[config.mk]
export PLATFORM = asap7
export DESIGN_NAME = memory_unit
export DESIGN_NICKNAME = d
export VERILOG_FILES = /design/src/rtl/memory_unit_pkg.sv /design/src/rtl/memory_unit_csr_counters.sv /design/src/rtl/memory_unit.sv
export SDC_FILE = /design/constraint.sdc
export NUM_CORES = 1
export LEC_CHECK = 0
export BUFFER_PORTS_ARGS = -buffer_cell BUFx4_ASAP7_75t_R
export CAP_MARGIN = 25
export CORE_MARGIN = 3
export CORE_UTILIZATION = 60
export CORNER = TC
export CTS_BUF_LIST = BUFx4_ASAP7_75t_R BUFx8_ASAP7_75t_R
export CTS_CLUSTER_DIAMETER = 50
export DETAILED_ROUTE_END_ITERATION = 12
export PLACE_DENSITY_LB_ADDON = 0.12
export SYNTH_ARGS = -nofsm -noshare
export SYNTH_HDL_FRONTEND = slang
export SYNTH_SLANG_ARGS = --single-unit
[constraint.sdc]
# times in ps, capacitances in fF
create_clock -name clk_i -period 2390 [get_ports clk_i]
set_input_delay 478 -clock clk_i [delete_from_list [all_inputs] [get_ports clk_i]]
set_output_delay 478 -clock clk_i [all_outputs]
set_load 5 [all_outputs]
[src/rtl/memory_unit_pkg.sv]
`default_nettype none
// ============================================================================
// Module      : memory_unit_pkg
// Description : Shared constants for the memory stage: CSR counter addresses,
//               load/store funct3 encodings, the canonical NOP and the
//               load-data extraction helper.
// Revision    : 1.0 - initial release
// ============================================================================
package memory_unit_pkg;

    // ADD x0,x0,x0
    localparam logic [31:0] c_NOP = 32'h0000_0033;

    // Read-only counter CSRs
    localparam logic [11:0] c_CSR_CYCLE    = 12'hC00;
    localparam logic [11:0] c_CSR_TIME     = 12'hC01;
    localparam logic [11:0] c_CSR_INSTRET  = 12'hC02;
    localparam logic [11:0] c_CSR_CYCLEH   = 12'hC80;
    localparam logic [11:0] c_CSR_TIMEH    = 12'hC81;
    localparam logic [11:0] c_CSR_INSTRETH = 12'hC82;

    // Load/store width encodings
    localparam logic [2:0] c_F3_B  = 3'b000;
    localparam logic [2:0] c_F3_H  = 3'b001;
    localparam logic [2:0] c_F3_W  = 3'b010;
    localparam logic [2:0] c_F3_BU = 3'b100;
    localparam logic [2:0] c_F3_HU = 3'b101;

    // Pick the byte/half addressed by the low address bits and extend it.
    // Halves use only off[1], so misaligned halves silently truncate.
    function automatic logic [31:0] f_load_extract(
        input logic [31:0] mdata,
        input logic [1:0]  off,
        input logic [2:0]  f3
    );
        logic [7:0]  v_byte;
        logic [15:0] v_half;
        logic [31:0] v_res;
        case (off)
            2'd0:    v_byte = mdata[7:0];
            2'd1:    v_byte = mdata[15:8];
            2'd2:    v_byte = mdata[23:16];
            default: v_byte = mdata[31:24];
        endcase
        v_half = off[1] ? mdata[31:16] : mdata[15:0];
        case (f3)
            c_F3_B:  v_res = {{24{v_byte[7]}}, v_byte};
            c_F3_H:  v_res = {{16{v_half[15]}}, v_half};
            c_F3_BU: v_res = {24'd0, v_byte};
            c_F3_HU: v_res = {16'd0, v_half};
            default: v_res = mdata;
        endcase
        return v_res;
    endfunction

endpackage
`default_nettype wire

[src/rtl/memory_unit_csr_counters.sv]
`default_nettype none
// ============================================================================
// Module      : csr_counters
// Description : 64-bit cycle and instret counters with the read-only CSR
//               read mux. Reads return the value before this edge's update.
// Revision    : 1.0 - initial release
// ============================================================================
module csr_counters
    import memory_unit_pkg::*;
(
    input  logic        clk_i,
    input  logic        reset_i,
    input  logic        i_retire,
    input  logic [11:0] i_csr_id,
    output logic [31:0] o_rdata
);

    logic [63:0] r_cycle;
    logic [63:0] r_instret;

    // Free-running cycle counter and retirement counter, both wrap naturally
    always_ff @(posedge clk_i or posedge reset_i) begin
        if (reset_i) begin
            r_cycle   <= 64'd0;
            r_instret <= 64'd0;
        end else begin
            r_cycle <= r_cycle + 64'd1;
            if (i_retire) begin
                r_instret <= r_instret + 64'd1;
            end
        end
    end

    // CSR read mux; unknown addresses read as zero
    always_comb begin
        o_rdata = 32'd0;
        case (i_csr_id)
            c_CSR_CYCLE, c_CSR_TIME:   o_rdata = r_cycle[31:0];
            c_CSR_CYCLEH, c_CSR_TIMEH: o_rdata = r_cycle[63:32];
            c_CSR_INSTRET:             o_rdata = r_instret[31:0];
            c_CSR_INSTRETH:            o_rdata = r_instret[63:32];
            default:                   o_rdata = 32'd0;
        endcase
    end

endmodule
`default_nettype wire

[src/rtl/memory_unit.sv]
`default_nettype none
// ============================================================================
// Module      : memory_unit
// Description : Pipeline memory stage. Forms the data-memory store strobe,
//               extracts load data, muxes the writeback value and holds the
//               MW pipeline register with stall/flush handling.
// Revision    : 1.0 - initial release
// ============================================================================
module memory_unit
    import memory_unit_pkg::*;
#(
    parameter bit RETIRE_NOP = 1'b0
) (
    input  logic        clk_i,
    input  logic        reset_i,
    input  logic        M_stall_i,
    input  logic        W_flush_i,
    input  logic [31:0] EM_PC_i,
    input  logic [31:0] EM_instr_i,
    input  logic        EM_nop_i,
    input  logic        EM_isLoad_i,
    input  logic        EM_isStore_i,
    input  logic        EM_isCSR_i,
    input  logic [5:0]  EM_rdId_i,
    input  logic [11:0] EM_csrId_i,
    input  logic [31:0] EM_rs2_i,
    input  logic [2:0]  EM_funct3_i,
    input  logic [31:0] EM_Eresult_i,
    input  logic [31:0] EM_addr_i,
    input  logic [31:0] EM_Mdata_i,
    input  logic        EM_wbEnable_i,
    output logic [31:0] DMemWAddr_o,
    output logic [31:0] DMemWData_o,
    output logic [3:0]  DMemWMask_o,
    output logic [31:0] MW_PC_o,
    output logic [31:0] MW_instr_o,
    output logic        MW_nop_o,
    output logic [5:0]  MW_rdId_o,
    output logic [31:0] MW_wbData_o,
    output logic        MW_wbEnable_o
);

    logic        w_retire;
    logic [31:0] w_csr_rdata;
    logic [31:0] w_wb_data;
    logic [3:0]  w_mask;
    logic [31:0] w_wdata;

    logic [31:0] r_pc;
    logic [31:0] r_instr;
    logic        r_nop;
    logic [5:0]  r_rd;
    logic [31:0] r_wb;
    logic        r_we;

    // A flushed or stalled slot never counts as retired
    assign w_retire = !M_stall_i && !W_flush_i && (!EM_nop_i || RETIRE_NOP);

    csr_counters u_csr (
        .clk_i    (clk_i),
        .reset_i  (reset_i),
        .i_retire (w_retire),
        .i_csr_id (EM_csrId_i),
        .o_rdata  (w_csr_rdata)
    );

    // Writeback source priority: load, then CSR, then execute result
    always_comb begin
        w_wb_data = EM_Eresult_i;
        if (EM_isLoad_i) begin
            w_wb_data = f_load_extract(EM_Mdata_i, EM_addr_i[1:0], EM_funct3_i);
        end else if (EM_isCSR_i) begin
            w_wb_data = w_csr_rdata;
        end
    end

    // Store lane strobe and replicated write data; strobe gated off by stall/reset
    always_comb begin
        w_mask  = 4'b0000;
        w_wdata = EM_rs2_i;
        case (EM_funct3_i)
            c_F3_B: begin
                w_mask  = 4'b0001 << EM_addr_i[1:0];
                w_wdata = {4{EM_rs2_i[7:0]}};
            end
            c_F3_H: begin
                w_mask  = EM_addr_i[1] ? 4'b1100 : 4'b0011;
                w_wdata = {2{EM_rs2_i[15:0]}};
            end
            c_F3_W: begin
                w_mask  = 4'b1111;
            end
            default: begin
                w_mask  = 4'b0000;
            end
        endcase
        if (!EM_isStore_i || M_stall_i || reset_i) begin
            w_mask = 4'b0000;
        end
    end

    assign DMemWAddr_o = {EM_addr_i[31:2], 2'b00};
    assign DMemWData_o = w_wdata;
    assign DMemWMask_o = w_mask;

    // MW pipeline register: flush inserts a bubble even when stalled
    always_ff @(posedge clk_i or posedge reset_i) begin
        if (reset_i) begin
            r_pc    <= 32'd0;
            r_instr <= c_NOP;
            r_nop   <= 1'b1;
            r_rd    <= 6'd0;
            r_wb    <= 32'd0;
            r_we    <= 1'b0;
        end else if (W_flush_i) begin
            r_pc    <= 32'd0;
            r_instr <= c_NOP;
            r_nop   <= 1'b1;
            r_rd    <= 6'd0;
            r_wb    <= 32'd0;
            r_we    <= 1'b0;
        end else if (!M_stall_i) begin
            r_pc    <= EM_PC_i;
            r_instr <= EM_instr_i;
            r_nop   <= EM_nop_i;
            r_rd    <= EM_rdId_i;
            r_wb    <= w_wb_data;
            r_we    <= EM_wbEnable_i && (EM_rdId_i != 6'd0);
        end
    end

    assign MW_PC_o       = r_pc;
    assign MW_instr_o    = r_instr;
    assign MW_nop_o      = r_nop;
    assign MW_rdId_o     = r_rd;
    assign MW_wbData_o   = r_wb;
    assign MW_wbEnable_o = r_we;

endmodule
`default_nettype wire

==> key figures, run 1 <==
Route
  • Wire per inst: 2.90 um
  • Number of DRC markers in iteration 0: 569
  • M2 WL: 1840 um
  • Routed Antenna Nets: 0
  • Final wirelength: 5870 um
  • DR pass1 iterations: 4
  • WL M4: 953 um
  • DRC viols: 0
  • Via count: between 15000 and 20000
  • Vias per inst: 7.64
  • M3 routed WL: 2590 um

Setup path
  • Worst setup SP type: input pin
  • Arr. time, crit path: 743 ps
  • Critical Path RT: ~1900 ps
  • Crit Path Class: in -> out
  • R2R Path End: u_csr.r_cycle[54]$_DFF_PP0_
  • Worst r2r src: u_csr.r_cycle[1]$_DFF_PP0_
  • R2R cell count: 6
  • Crit path max fanout: 33
  • Setup slack, reg-to-reg: approximately 1900 ps
  • CP Capture Point: DMemWData_o[27]
  • Crit path from: EM_funct3_i[1]
  • Worst setup EP type: primary output

Synthesis
  • Syn_area_per_cell: between 0.1 and 0.15 um^2
  • Post-synthesis register bit count: around 230
  • Main synth FF type: DFFASRHQNx1
  • Async SR Flop Fraction: 100%
  • Leading area contributor after synthesis: DFFASRHQNx1
  • Top post-synthesis cells by area: DFFASRHQNx1 45%, AND2x2 9.0%, XOR2x2 6.2%
  • Register area share after synthesis: approximately 45%
  • Post-Synthesis Cells: 1386
  • Yosys warnings: 1
  • Syn Std Cell Area: 197 um^2
  • Post-synth top area share: 44.7%
  • Count of different cell masters after synthesis: 35

Clock tree
  • Post-CTS Setup Repair Bufs: 0
  • H-tree depth: 1
  • CTS tree: done
  • Post_cts resized: 0
  • Cts bufs inserted: 28
  • Register clock-pin slew on the reported worst setup and hold paths: between 15 and 20 ps
  • CTS root buffer: BUFx4
  • Hold Buf Count CTS: 0
  • Clock sinks: 232
  • Clock tree buffer depth: 3
  • Later-pin clock latency in the skew report: 101 ps

Global route
  • Grt ovf: 0
  • Gr usage total: between 10 and 15%
  • Vias in the first global route: 13406
  • Largest net degree at the start of global routing: 98
  • First-pass GRT wire length: 8430 um

STA
  • Unrepaired setup endpoints after global routing: no
  • TNS Setup: 0 ps
  • Final setup fails: 0
  • Final setup skew: 7.28 ps
  • Slew @ Worst Pin: 238 ps
  • Achievable Freq: around 820 MHz
  • Final Hold Slack: 55.9 ps
  • Tcrit/Tclk final: between 50% and 60%
  • Fin. Hold Viols: 0
  • Post-route setup slack: approximately 1200 ps
  • Slew Viols, Final: 0
  • Tmin final: 1221 ps
  • Slew HR: 25.6%

Placed design
  • Dpl hpwl: 4720 um
  • Routability cong.: about 0.60
  • Placed cell area: around 240 um^2
  • Pre-CTS setup slack: 1174 ps
  • Port bufs: 331

Floorplanning
  • Die X: roughly 24 um
  • Rows: 66
  • Die H: 24.1 um
  • Starting Density: 61.2%
  • Core box area: about 320 um^2
  • I/O pins: approximately 400
  • Die footprint: 581 um^2

Final layout
  • Share of cells above drive strength 1: 42.7%
  • Layout Cell Area excl Fill: 244 um^2
  • Synth-to-Final Area Change: 24.1%
  • Nets: 2092
  • Fill count: 1644
  • Diodes inserted: 0

Status
  • Outcome: complete, no violations

Power and ir drop
  • Reg power frac: about two fifths
  • Pwr/cell area: 1090 mW/mm^2
  • Comb power frac: 25.1%
  • Switching Share: 31.3%
  • Leak: around 0.2 uW
  • Clock power share: 36.2%
  • Internal power: ~180 uW
  • Net Sw Power: 83.3 uW
  • Maximum vdd ir drop: approximately 430 uV

Flow run
  • Max Cap Viol: 0

Min path
  • Worst Hold Class: reg -> reg
==> worst max-delay path, stage by stage <==
cell	delay (ps)
BUFx4	39
NOR2x1	80
OA211x2	74
INVx1	10
OA21x2	21
BUFx4	30
==> power groups by stage <==
stage / logic, uW / clock network (uW) / registers [uW]
final: 66.8 / 96.4 / 103
after global routing: 69.5 / 101 / 103
after CTS: 66.5 / 96.5 / 103
after detailed placement: 66.2 / 0 / 105
after global placement: 65.7 / 0 / 104
after floorplan: 47.6 / 0 / 103
==> Yosys cell counts, types with 5 or more instances <==
| master | n |
|---|---|
| DFFASRHQNx1 | 232 |
| OAI21x1 | 49 |
| XNOR2x2 | 6 |
| NOR2x1 | 22 |
| INVx1 | 151 |
| OA222x2 | 28 |
| OA211x2 | 21 |
| OR5x1 | 16 |
| AO22x1 | 5 |
| BUFx2 | 110 |
| AO32x1 | 25 |
| AO221x1 | 8 |
| OAI22x1 | 11 |
| AOI21x1 | 34 |
| OR3x1 | 81 |
| AO21x1 | 133 |
| OR2x2 | 35 |
| XOR2x2 | 76 |
| OA21x2 | 39 |
| AND2x2 | 203 |
| NAND2x1 | 32 |
| OR4x1 | 45 |
==> cells in the final DEF, fill, tap and decap left out, drive strengths merged, types with 25 or more instances in the layout <==
cell,count
AND2,203
OR3,83
OA21,39
AOI21,34
OA222,28
XOR2,76
OAI21,49
NAND2,32
INV,153
AO21,133
BUF,385
TIEHI,232
AO32,25
OR2,35
DFFASRHQN,232
OR4,45
==> sequential cells by signal, indices dropped and copies added (netlist names) <==
signal,count
MW_nop_o,1
MW_PC_o,32
MW_wbEnable_o,1
MW_rdId_o,6
MW_wbData_o,32
MW_instr_o,32
u_csr.r_instret,64
u_csr.r_cycle,64
==> through the flow <==
stage | utilization (%) | std cells | total power (uW)
after detailed placement | 73.5 | 1971 | 171
after floorplan | - | 1618 | 151
after global routing | 75.9 | 2021 | 274
final | 75.9 | 2021 | 266
after global placement | 73.5 | 1971 | 170
after CTS | 75.8 | 2020 | 266
==> per-layer routing <==
layer | global-route usage, % | vias up | share of wire (%)
M7 | 0 | - | 0
M6 | 0.176 | 2 | 0.14
M5 | 5.29 | 24 | 8.1
M4 | 5.56 | 297 | 16
M3 | 21.6 | 1473 | 44
M2 | 24.5 | 8210 | 31
M1 | - | 5431 | -
==> kinds of logic (layout without fill, tap and decap cells) <==
| logic type | after synthesis | count (layout) | synth area share, % |
|---|---|---|---|
| and+or+nand+nor | 442 | 442 | 20.3 |
| AOI/OAI and AO/OA | 361 | 361 | 20.5 |
| buffers and inverters | 267 | 538 | 7.83 |
| DFF | 232 | 232 | 44.7 |
| xor gates and xnor gates | 82 | 82 | 6.69 |
| other | 2 | 234 | 0.0445 |
==> area by class of cell <==
type	instances	area, um^2	share of cell area (%)
clock inverter	2	0.131	0.0538
multi-input combinational	885	93.3	38.2
tie	234	10.2	4.19
timing repair buffer	338	34.8	14.3
tap	132	3.85	1.58
sequential	232	87.9	36.0
inverter	151	6.68	2.74
clock buffer	47	7.13	2.92
==> worst min-delay path by stage <==
stage	depth (start not counted)	slack (ps)	from	to
CTS	1	56	MW_wbData_o[1]$_DFFE_PP0P_	MW_wbData_o[1]$_DFFE_PP0P_
finish	1	56	MW_wbData_o[1]$_DFFE_PP0P_	MW_wbData_o[1]$_DFFE_PP0P_
floorplan	1	55	MW_wbData_o[1]$_DFFE_PP0P_	MW_wbData_o[1]$_DFFE_PP0P_
detailed placement	1	56	MW_wbData_o[1]$_DFFE_PP0P_	MW_wbData_o[1]$_DFFE_PP0P_
global placement	1	56	MW_wbData_o[1]$_DFFE_PP0P_	MW_wbData_o[1]$_DFFE_PP0P_
global route	1	58	MW_wbData_o[6]$_DFFE_PP0P_	MW_wbData_o[6]$_DFFE_PP0P_
Power figures use the tool's default switching activity.
==> run 2, diff against run 1 <==
--- a/config.mk
+++ b/config.mk
@@ -8,7 +8,7 @@
 export BUFFER_PORTS_ARGS = -buffer_cell BUFx4_ASAP7_75t_R
 export CAP_MARGIN = 25
 export CORE_MARGIN = 3
-export CORE_UTILIZATION = 60
+export CORE_UTILIZATION = 56
 export CORNER = TC
 export CTS_BUF_LIST = BUFx4_ASAP7_75t_R BUFx8_ASAP7_75t_R
 export CTS_CLUSTER_DIAMETER = 50
==> constraint.sdc (replaced) <==
# times in ps, capacitances in fF
create_clock -name clk_i -period 1160 [get_ports clk_i]
set_input_delay 232 -clock clk_i [delete_from_list [all_inputs] [get_ports clk_i]]
set_output_delay 232 -clock clk_i [all_outputs]
set_load 5 [all_outputs]
==> run 2 against run 1 <==
Net effect: clock power increased by 110%; cell count increased by 0.30%; non-clock buffer count unchanged; largest cell class unchanged.
==> key figures, run 2 (synthesized netlist as in run 1, its figures left out) <==
Final layout
  • Share of cells above drive strength 1: 42.8%
  • Layout Cell Area excl Fill: 244 um^2
  • Synth-to-Final Area Change: 24.0%
  • Largest regs: u_csr.r_cycle: 64 flops, u_csr.r_instret: 64 flops
  • Nets: approximately 2100
  • Commonest non-fill, non-tap cell in the layout: BUFx4
  • Fill count: 1808
  • Most frequent cells in the layout: 343 x BUFx4, 232 x DFFASRHQNx1, 232 x TIEHIx1
  • Diodes inserted: 0

Clock tree
  • CTS tree: done
  • CTS root buffer: BUFx4
  • Hold Buf Count CTS: 0
  • Cts bufs inserted: 29
  • Clock sinks: ~230
  • Later-pin clock latency in the skew report: 103 ps
  • Register clock-pin slew on the reported worst setup and hold paths: 16 ps
  • Clock tree buffer depth: 3
  • H-tree depth: 1
  • Post_cts resized: 0
  • Post-CTS Setup Repair Bufs: 0

Min path
  • Worst Hold Class: reg -> reg
  • Hold_sp: MW_wbData_o[1]$_DFFE_PP0P_
  • Worst hold endpoint: MW_wbData_o[1]$_DFFE_PP0P_
  • Worst Hold Path Cells: 1

Global route
  • Largest net degree at the start of global routing: 112
  • Global Route M2 Usage: 23.8%
  • Grt ovf: 0
  • Gr usage total: ~11%
  • Routing usage on M4: 5.19%
  • Vias in the first global route: 13379
  • First-pass GRT wire length: 8440 um
  • M3 Resource Use GR: between 20% and 30%
  • Gr busiest metal: M2

Power and ir drop
  • Leak: 0.194 uW
  • Pwr/cell area: 2240 mW/mm^2
  • Maximum vdd ir drop: 843 uV

Setup path
  • CP delay by family, top: compound AO/OA/AOI/OAI gates
  • Critical Path RT: 928 ps
  • R2R cell count: 6
  • CP peak stage delay: 81 ps
  • Crit path max fanout: 33
  • Most used cell, CP: BUFx4
  • Crit Path Class: in -> out
  • Buf/Inv on CP: 3
  • R2R Path End: u_csr.r_cycle[57]$_DFF_PP0_
  • Arr. time, crit path: around 500 ps
  • Worst path cell trace: BUFx4 > NOR2x1 > OA211x2 > INVx1 > OA21x2 > BUFx4
  • Setup slack, reg-to-reg: 653 ps
  • Worst setup EP type: primary output
  • Worst setup SP type: input pin
  • Worst path slowest cell: NOR2x1
  • Worst r2r src: u_csr.r_cycle[1]$_DFF_PP0_

STA
  • Unrepaired setup endpoints after global routing: no
  • Tcrit/Tclk final: 62.8%
  • Slew HR: 13.0%
  • Final setup fails: 0
  • Slew Viols, Final: 0
  • TNS Setup: 0 ps
  • Achievable Freq: about 1400 MHz
  • Final setup skew: 8.00 ps
  • Final Hold Slack: between 50 and 60 ps
  • Tmin final: 728 ps
  • Slew @ Worst Pin: 278 ps
  • Fin. Hold Viols: 0

Route
  • Via count: about 15000
  • DRC viols: 0
  • WL M4: 929 um
  • M3 routed WL: 2580 um
  • Vias per inst: 7.61
  • DR pass1 iterations: 5
  • Number of DRC markers in iteration 0: 522
  • M2 WL: 1900 um
  • Final wirelength: between 5000 and 6000 um
  • Wire per inst: 2.91 um
  • Routed Antenna Nets: 0

Floorplanning
  • Starting Density: 57.3%
  • Rows: between 60 and 70
  • Die X: between 20 and 25 um
  • Core box area: 343 um^2
  • Die H: around 25 um
  • I/O pins: 394
  • Die footprint: 612 um^2

Placed design
  • Placed cell area: 237 um^2
  • Dpl hpwl: between 4000 and 5000 um
  • Port bufs: 331
  • Routability cong.: 0.612

Status
  • Outcome: complete, no violations

Flow run
  • Max Cap Viol: 0
==> run 2: cell types whose count changed in the layout (fill, tap and decap cells not counted) <==
cell,before,now
INVx2,3,6
INVx6,0,1
INVx3,1,2
BUFx3,5,6
BUFx24,1,0
BUFx4,346,343
==> run 2: power by group <==
| part | internal, uW | switching (uW) |
|---|---|---|
| combinational | 68.7 | 67.9 |
| clock | 112 | 85.7 |
| sequential | 192 | 20.1 |
==> run 2: how the worst max path moves through the flow <==
stage | from | to | slack (ps) | cells after the start
5_1_grt | EM_funct3_i[1] | DMemWData_o[28] | 425 | 6
4_1_cts | EM_funct3_i[1] | DMemWData_o[28] | 437 | 6
3_3_place_gp | EM_funct3_i[1] | DMemWData_o[28] | 442 | 6
3_5_place_dp | EM_funct3_i[1] | DMemWData_o[28] | 438 | 6
6_report | EM_funct3_i[1] | DMemWData_o[28] | 432 | 6
2_1_floorplan | reset_i | DMemWMask_o[0] | 204 | 4
==> run 2: routing by layer <==
metal / up-vias / share of wire [%]
M1: 5434 / -
M2: 8246 / 32
M3: 1422 / 44
M4: 294 / 16
M5: 30 / 8.0
M6: 2 / 0.20
M7: - / 0
==> run 2: area by class of cell <==
class	instances	area (um^2)	share of cell area (%)
clock inverter	7	0.467	0.191
inverter	151	6.71	2.75
multi-input combinational	885	93.3	38.2
tap	136	3.97	1.63
tie	234	10.2	4.20
clock buffer	44	6.82	2.80
sequential	232	87.9	36.1
timing repair buffer	338	34.5	14.1
==> run 2: metrics by stage <==
| stage | worst slack [ps] | total power, uW | std cells | utilization, % |
|---|---|---|---|---|
| 2_1_floorplan | 204 | 310 | 1618 | - |
| 3_3_place_gp | 442 | 350 | 1976 | 69.0 |
| 3_5_place_dp | 438 | 352 | 1976 | 69.0 |
| 4_1_cts | 437 | 547 | 2027 | 71.1 |
| 5_1_grt | 425 | 562 | 2027 | 71.1 |
| 6_report | 432 | 547 | 2027 | 71.1 |
==> run 3, diff against run 2 <==
--- a/config.mk
+++ b/config.mk
@@ -5,10 +5,11 @@
 export SDC_FILE = /design/constraint.sdc
 export NUM_CORES = 1
 export LEC_CHECK = 0
+export ABC_AREA = 1
 export BUFFER_PORTS_ARGS = -buffer_cell BUFx4_ASAP7_75t_R
 export CAP_MARGIN = 25
 export CORE_MARGIN = 3
-export CORE_UTILIZATION = 56
+export CORE_UTILIZATION = 51
 export CORNER = TC
 export CTS_BUF_LIST = BUFx4_ASAP7_75t_R BUFx8_ASAP7_75t_R
 export CTS_CLUSTER_DIAMETER = 50
==> constraint.sdc (replaced) <==
# times in ps, capacitances in fF
create_clock -name clk_i -period 610 [get_ports clk_i]
set_input_delay 122 -clock clk_i [delete_from_list [all_inputs] [get_ports clk_i]]
set_output_delay 122 -clock clk_i [all_outputs]
set_load 5 [all_outputs]
==> run 3 against run 2 <==
Net effect: clock power increased by 95%; first-iteration DRC count fell by 36%; the run now ends with slew limit unresolved; utilization down 6.9 points; synthesized cell count increased by 17%; register-to-register slack got worse by 420 ps.
==> key figures, run 3 <==
Final layout
  • Share of cells above drive strength 1: 29.9%
  • Commonest non-fill, non-tap cell in the layout: BUFx4
  • Layout Cell Area excl Fill: 268 um^2
  • Diodes inserted: 0
  • Synth-to-Final Area Change: 22.8%
  • Nets: 2343
  • Most frequent cells in the layout: 341 x BUFx4, 251 x INVx1, 232 x DFFASRHQNx1, 232 x TIEHIx1, 176 x NOR2x1
  • Largest regs: u_csr.r_cycle: 64 flops, u_csr.r_instret: 64 flops
  • Finished Layout Cells: 2291

Power and ir drop
  • Internal power: 622 uW
  • Comb power frac: 23.6%
  • Reg power frac: 34.6%
  • Net Sw Power: 302 uW
  • Clock power share: 41.7%
  • Switching Share: between 30 and 40%
  • Pwr/cell area: around 3400 mW/mm^2
  • Maximum vdd ir drop: 2260 uV
  • Leak: 0.202 uW

Clock tree
  • CTS root buffer: BUFx4
  • Post-CTS Setup Repair Bufs: 0
  • Post_cts resized: 0
  • CTS tree: done
  • H-tree depth: 1
  • Register clock-pin slew on the reported worst setup and hold paths: 16 ps
  • Clock sinks: 232
  • Clock tree buffer depth: 3
  • Cts bufs inserted: 29
  • Hold Buf Count CTS: 0
  • Later-pin clock latency in the skew report: 106 ps

Setup path
  • Arr. time, crit path: 403 ps
  • Critical Path RT: 488 ps
  • Crit Path Class: in -> out
  • Worst path slowest cell: INVx1
  • Crit path max fanout: 29
  • Worst setup EP type: primary output
  • Worst path cell trace: BUFx4 > NOR2x1 > INVx1 > OR3x1 > AOI21x1 > BUFx4
  • Most used cell, CP: BUFx4
  • CP delay by family, top: buffers and inverters
  • Buf/Inv on CP: 3
  • Worst setup SP type: input pin
  • CP peak stage delay: 79 ps

Floorplanning
  • Die footprint: 713 um^2
  • Die X: 26.7 um
  • Starting Density: 52.3%
  • Die H: 26.7 um
  • Rows: 75
  • Core box area: 418 um^2
  • I/O pins: around 400

Route
  • DR pass1 iterations: 4
  • Vias per inst: 7.21
  • Final wirelength: approximately 6500 um
  • Number of DRC markers in iteration 0: 334
  • Wire per inst: 2.83 um
  • Routed Antenna Nets: 0
  • WL M4: 880 um
  • M3 routed WL: 2920 um
  • DRC viols: 0
  • M2 WL: about 2200 um
  • Via count: 16513

Flow run
  • Max Cap Viol: 0

Synthesis
  • Async SR Flop Fraction: 100%
  • Yosys warnings: 1
  • Count of different cell masters after synthesis: 36
  • Post-synth top area share: approximately two fifths
  • Post-synthesis register bit count: between 200 and 250
  • Leading area contributor after synthesis: DFFASRHQNx1
  • Syn Std Cell Area: 219 um^2
  • Most common cell in the netlist: INVx1
  • Syn_area_per_cell: between 0.1 and 0.15 um^2
  • Main synth FF type: DFFASRHQNx1
  • Synth top cells by count: 252 x INVx1, 232 x DFFASRHQNx1, 176 x NOR2x1
  • Post-Synthesis Cells: 1615
  • Top post-synthesis cells by area: DFFASRHQNx1 40%, NOR2x1 7.0%, XOR2x2 5.3%
  • Register area share after synthesis: 40.2%

Placed design
  • Routability cong.: 0.591
  • Placed cell area: 261 um^2
  • Dpl hpwl: 5290 um
  • Port bufs: 331
  • Number of instances in the placed design: ~2200

STA
  • Slew HR: -2.80%
  • Unrepaired setup endpoints after global routing: no
  • Tmin final: roughly 520 ps
  • Final setup skew: between 9 and 10 ps
  • Final setup fails: 0
  • Tcrit/Tclk final: 86.0%
  • Fin. Hold Viols: 0
  • Slew @ Worst Pin: 329 ps
  • Slew Viols, Final: 22
  • Achievable Freq: ~1900 MHz
  • TNS Setup: 0 ps

Global route
  • Largest net degree at the start of global routing: 127
  • Vias in the first global route: approximately 15000
  • First-pass GRT wire length: 9270 um
  • Grt ovf: 0
  • Gr usage total: 10.5%

Status
  • Outcome: finished, violations left
  • Failing checks: slew limit

Min path
  • Worst Hold Class: in -> reg
run 3: changes by cell type after synthesis, sizes merged, moves of 30 or more:
| cell | before | now |
|---|---|---|
| NAND2 | 32 | 126 |
| OR3 | 83 | 11 |
| NOR2 | 22 | 186 |
| OR2 | 35 | 5 |
| AO22 | 5 | 73 |
| NOR3 | 0 | 41 |
| AND2 | 203 | 117 |
| AOI22 | 1 | 33 |
| AO21 | 133 | 84 |
| OR4 | 45 | 11 |
| AND3 | 2 | 56 |
| INV | 151 | 252 |
run 3: per-stage QoR:
step           worst slack (ps)  utilization [%]  power (uW)  hold slack [ps]
2_1_floorplan              42.6                -         473             56.6
3_3_place_gp               96.1             62.5         544             58.7
3_5_place_dp               86.7             62.5         546             60.2
4_1_cts                    89.2             64.2         928             39.3
5_1_grt                    74.0             64.2         954             35.9
6_report                   85.2             64.2         925             44.7
run 3: area by class of cell:
cell class / instances / area (um^2)
clock inverter: 7 / 0.496
sequential: 232 / 87.9
tie: 234 / 10.2
clock buffer: 44 / 6.97
inverter: 252 / 11.1
timing repair buffer: 344 / 35.3
fill: 2302 / 149
tap: 150 / 4.37
multi-input combinational: 1028 / 112
run 3: final timing paths:
| kind | endpoint | from | cells past startpoint | slack (ps) |
|---|---|---|---|---|
| min | MW_instr_o[31]$_DFFE_PP0P_ | EM_instr_i[31] | 2 | 45 |
| min reg2reg | MW_nop_o$_DFFE_PP1P_ | MW_nop_o$_DFFE_PP1P_ | 1 | 61 |
| max in group asynchronous | u_csr.r_instret[1]$_DFFE_PP0P_ | reset_i | 3 | 397 |
| max | DMemWMask_o[1] | EM_funct3_i[1] | 6 | 85 |
| min in group asynchronous | MW_PC_o[29]$_DFFE_PP0P_ | reset_i | 2 | 45 |
| max reg2reg | u_csr.r_cycle[60]$_DFF_PP0_ | u_csr.r_cycle[0]$_DFF_PP0_ | 8 | 235 |
run 3: logic make-up (layout without fill, tap and decap cells):
group,Yosys count,in the layout,synth area share (%)
other cells,2,234,0.0400
compound gates,360,360,19.0
xor+xnor,83,83,6.11
flops,232,232,40.2
buf+inv,353,647,8.52
simple gates,585,585,26.1
run 3: worst register-to-register path, stage by stage (launching register included):
cell	delay (ps)
DFFASRHQNx1	79
NOR2x2	28
NAND2x2	26
NOR2x1	36
NAND3x1	51
NOR2x2	37
NAND2x1	33
NOR2x1	27
XOR2x2	38
run 3: per-layer routing:
metal	GRT usage, %	up-vias	share of wire, %
M7	0	-	0
M3	20.2	1214	45
M2	22.8	9031	34
M4	4.51	304	14
M5	4.03	20	7.1
M6	0.0596	0	0.031
M1	-	5944	-
run 3: power by group through the flow:
stage | logic (uW) | clock network [uW] | registers [uW]
floorplan | 146 | 0 | 327
global placement | 217 | 0 | 327
detailed placement | 218 | 0 | 328
CTS | 219 | 389 | 321
global route | 229 | 404 | 321
finish | 219 | 386 | 320
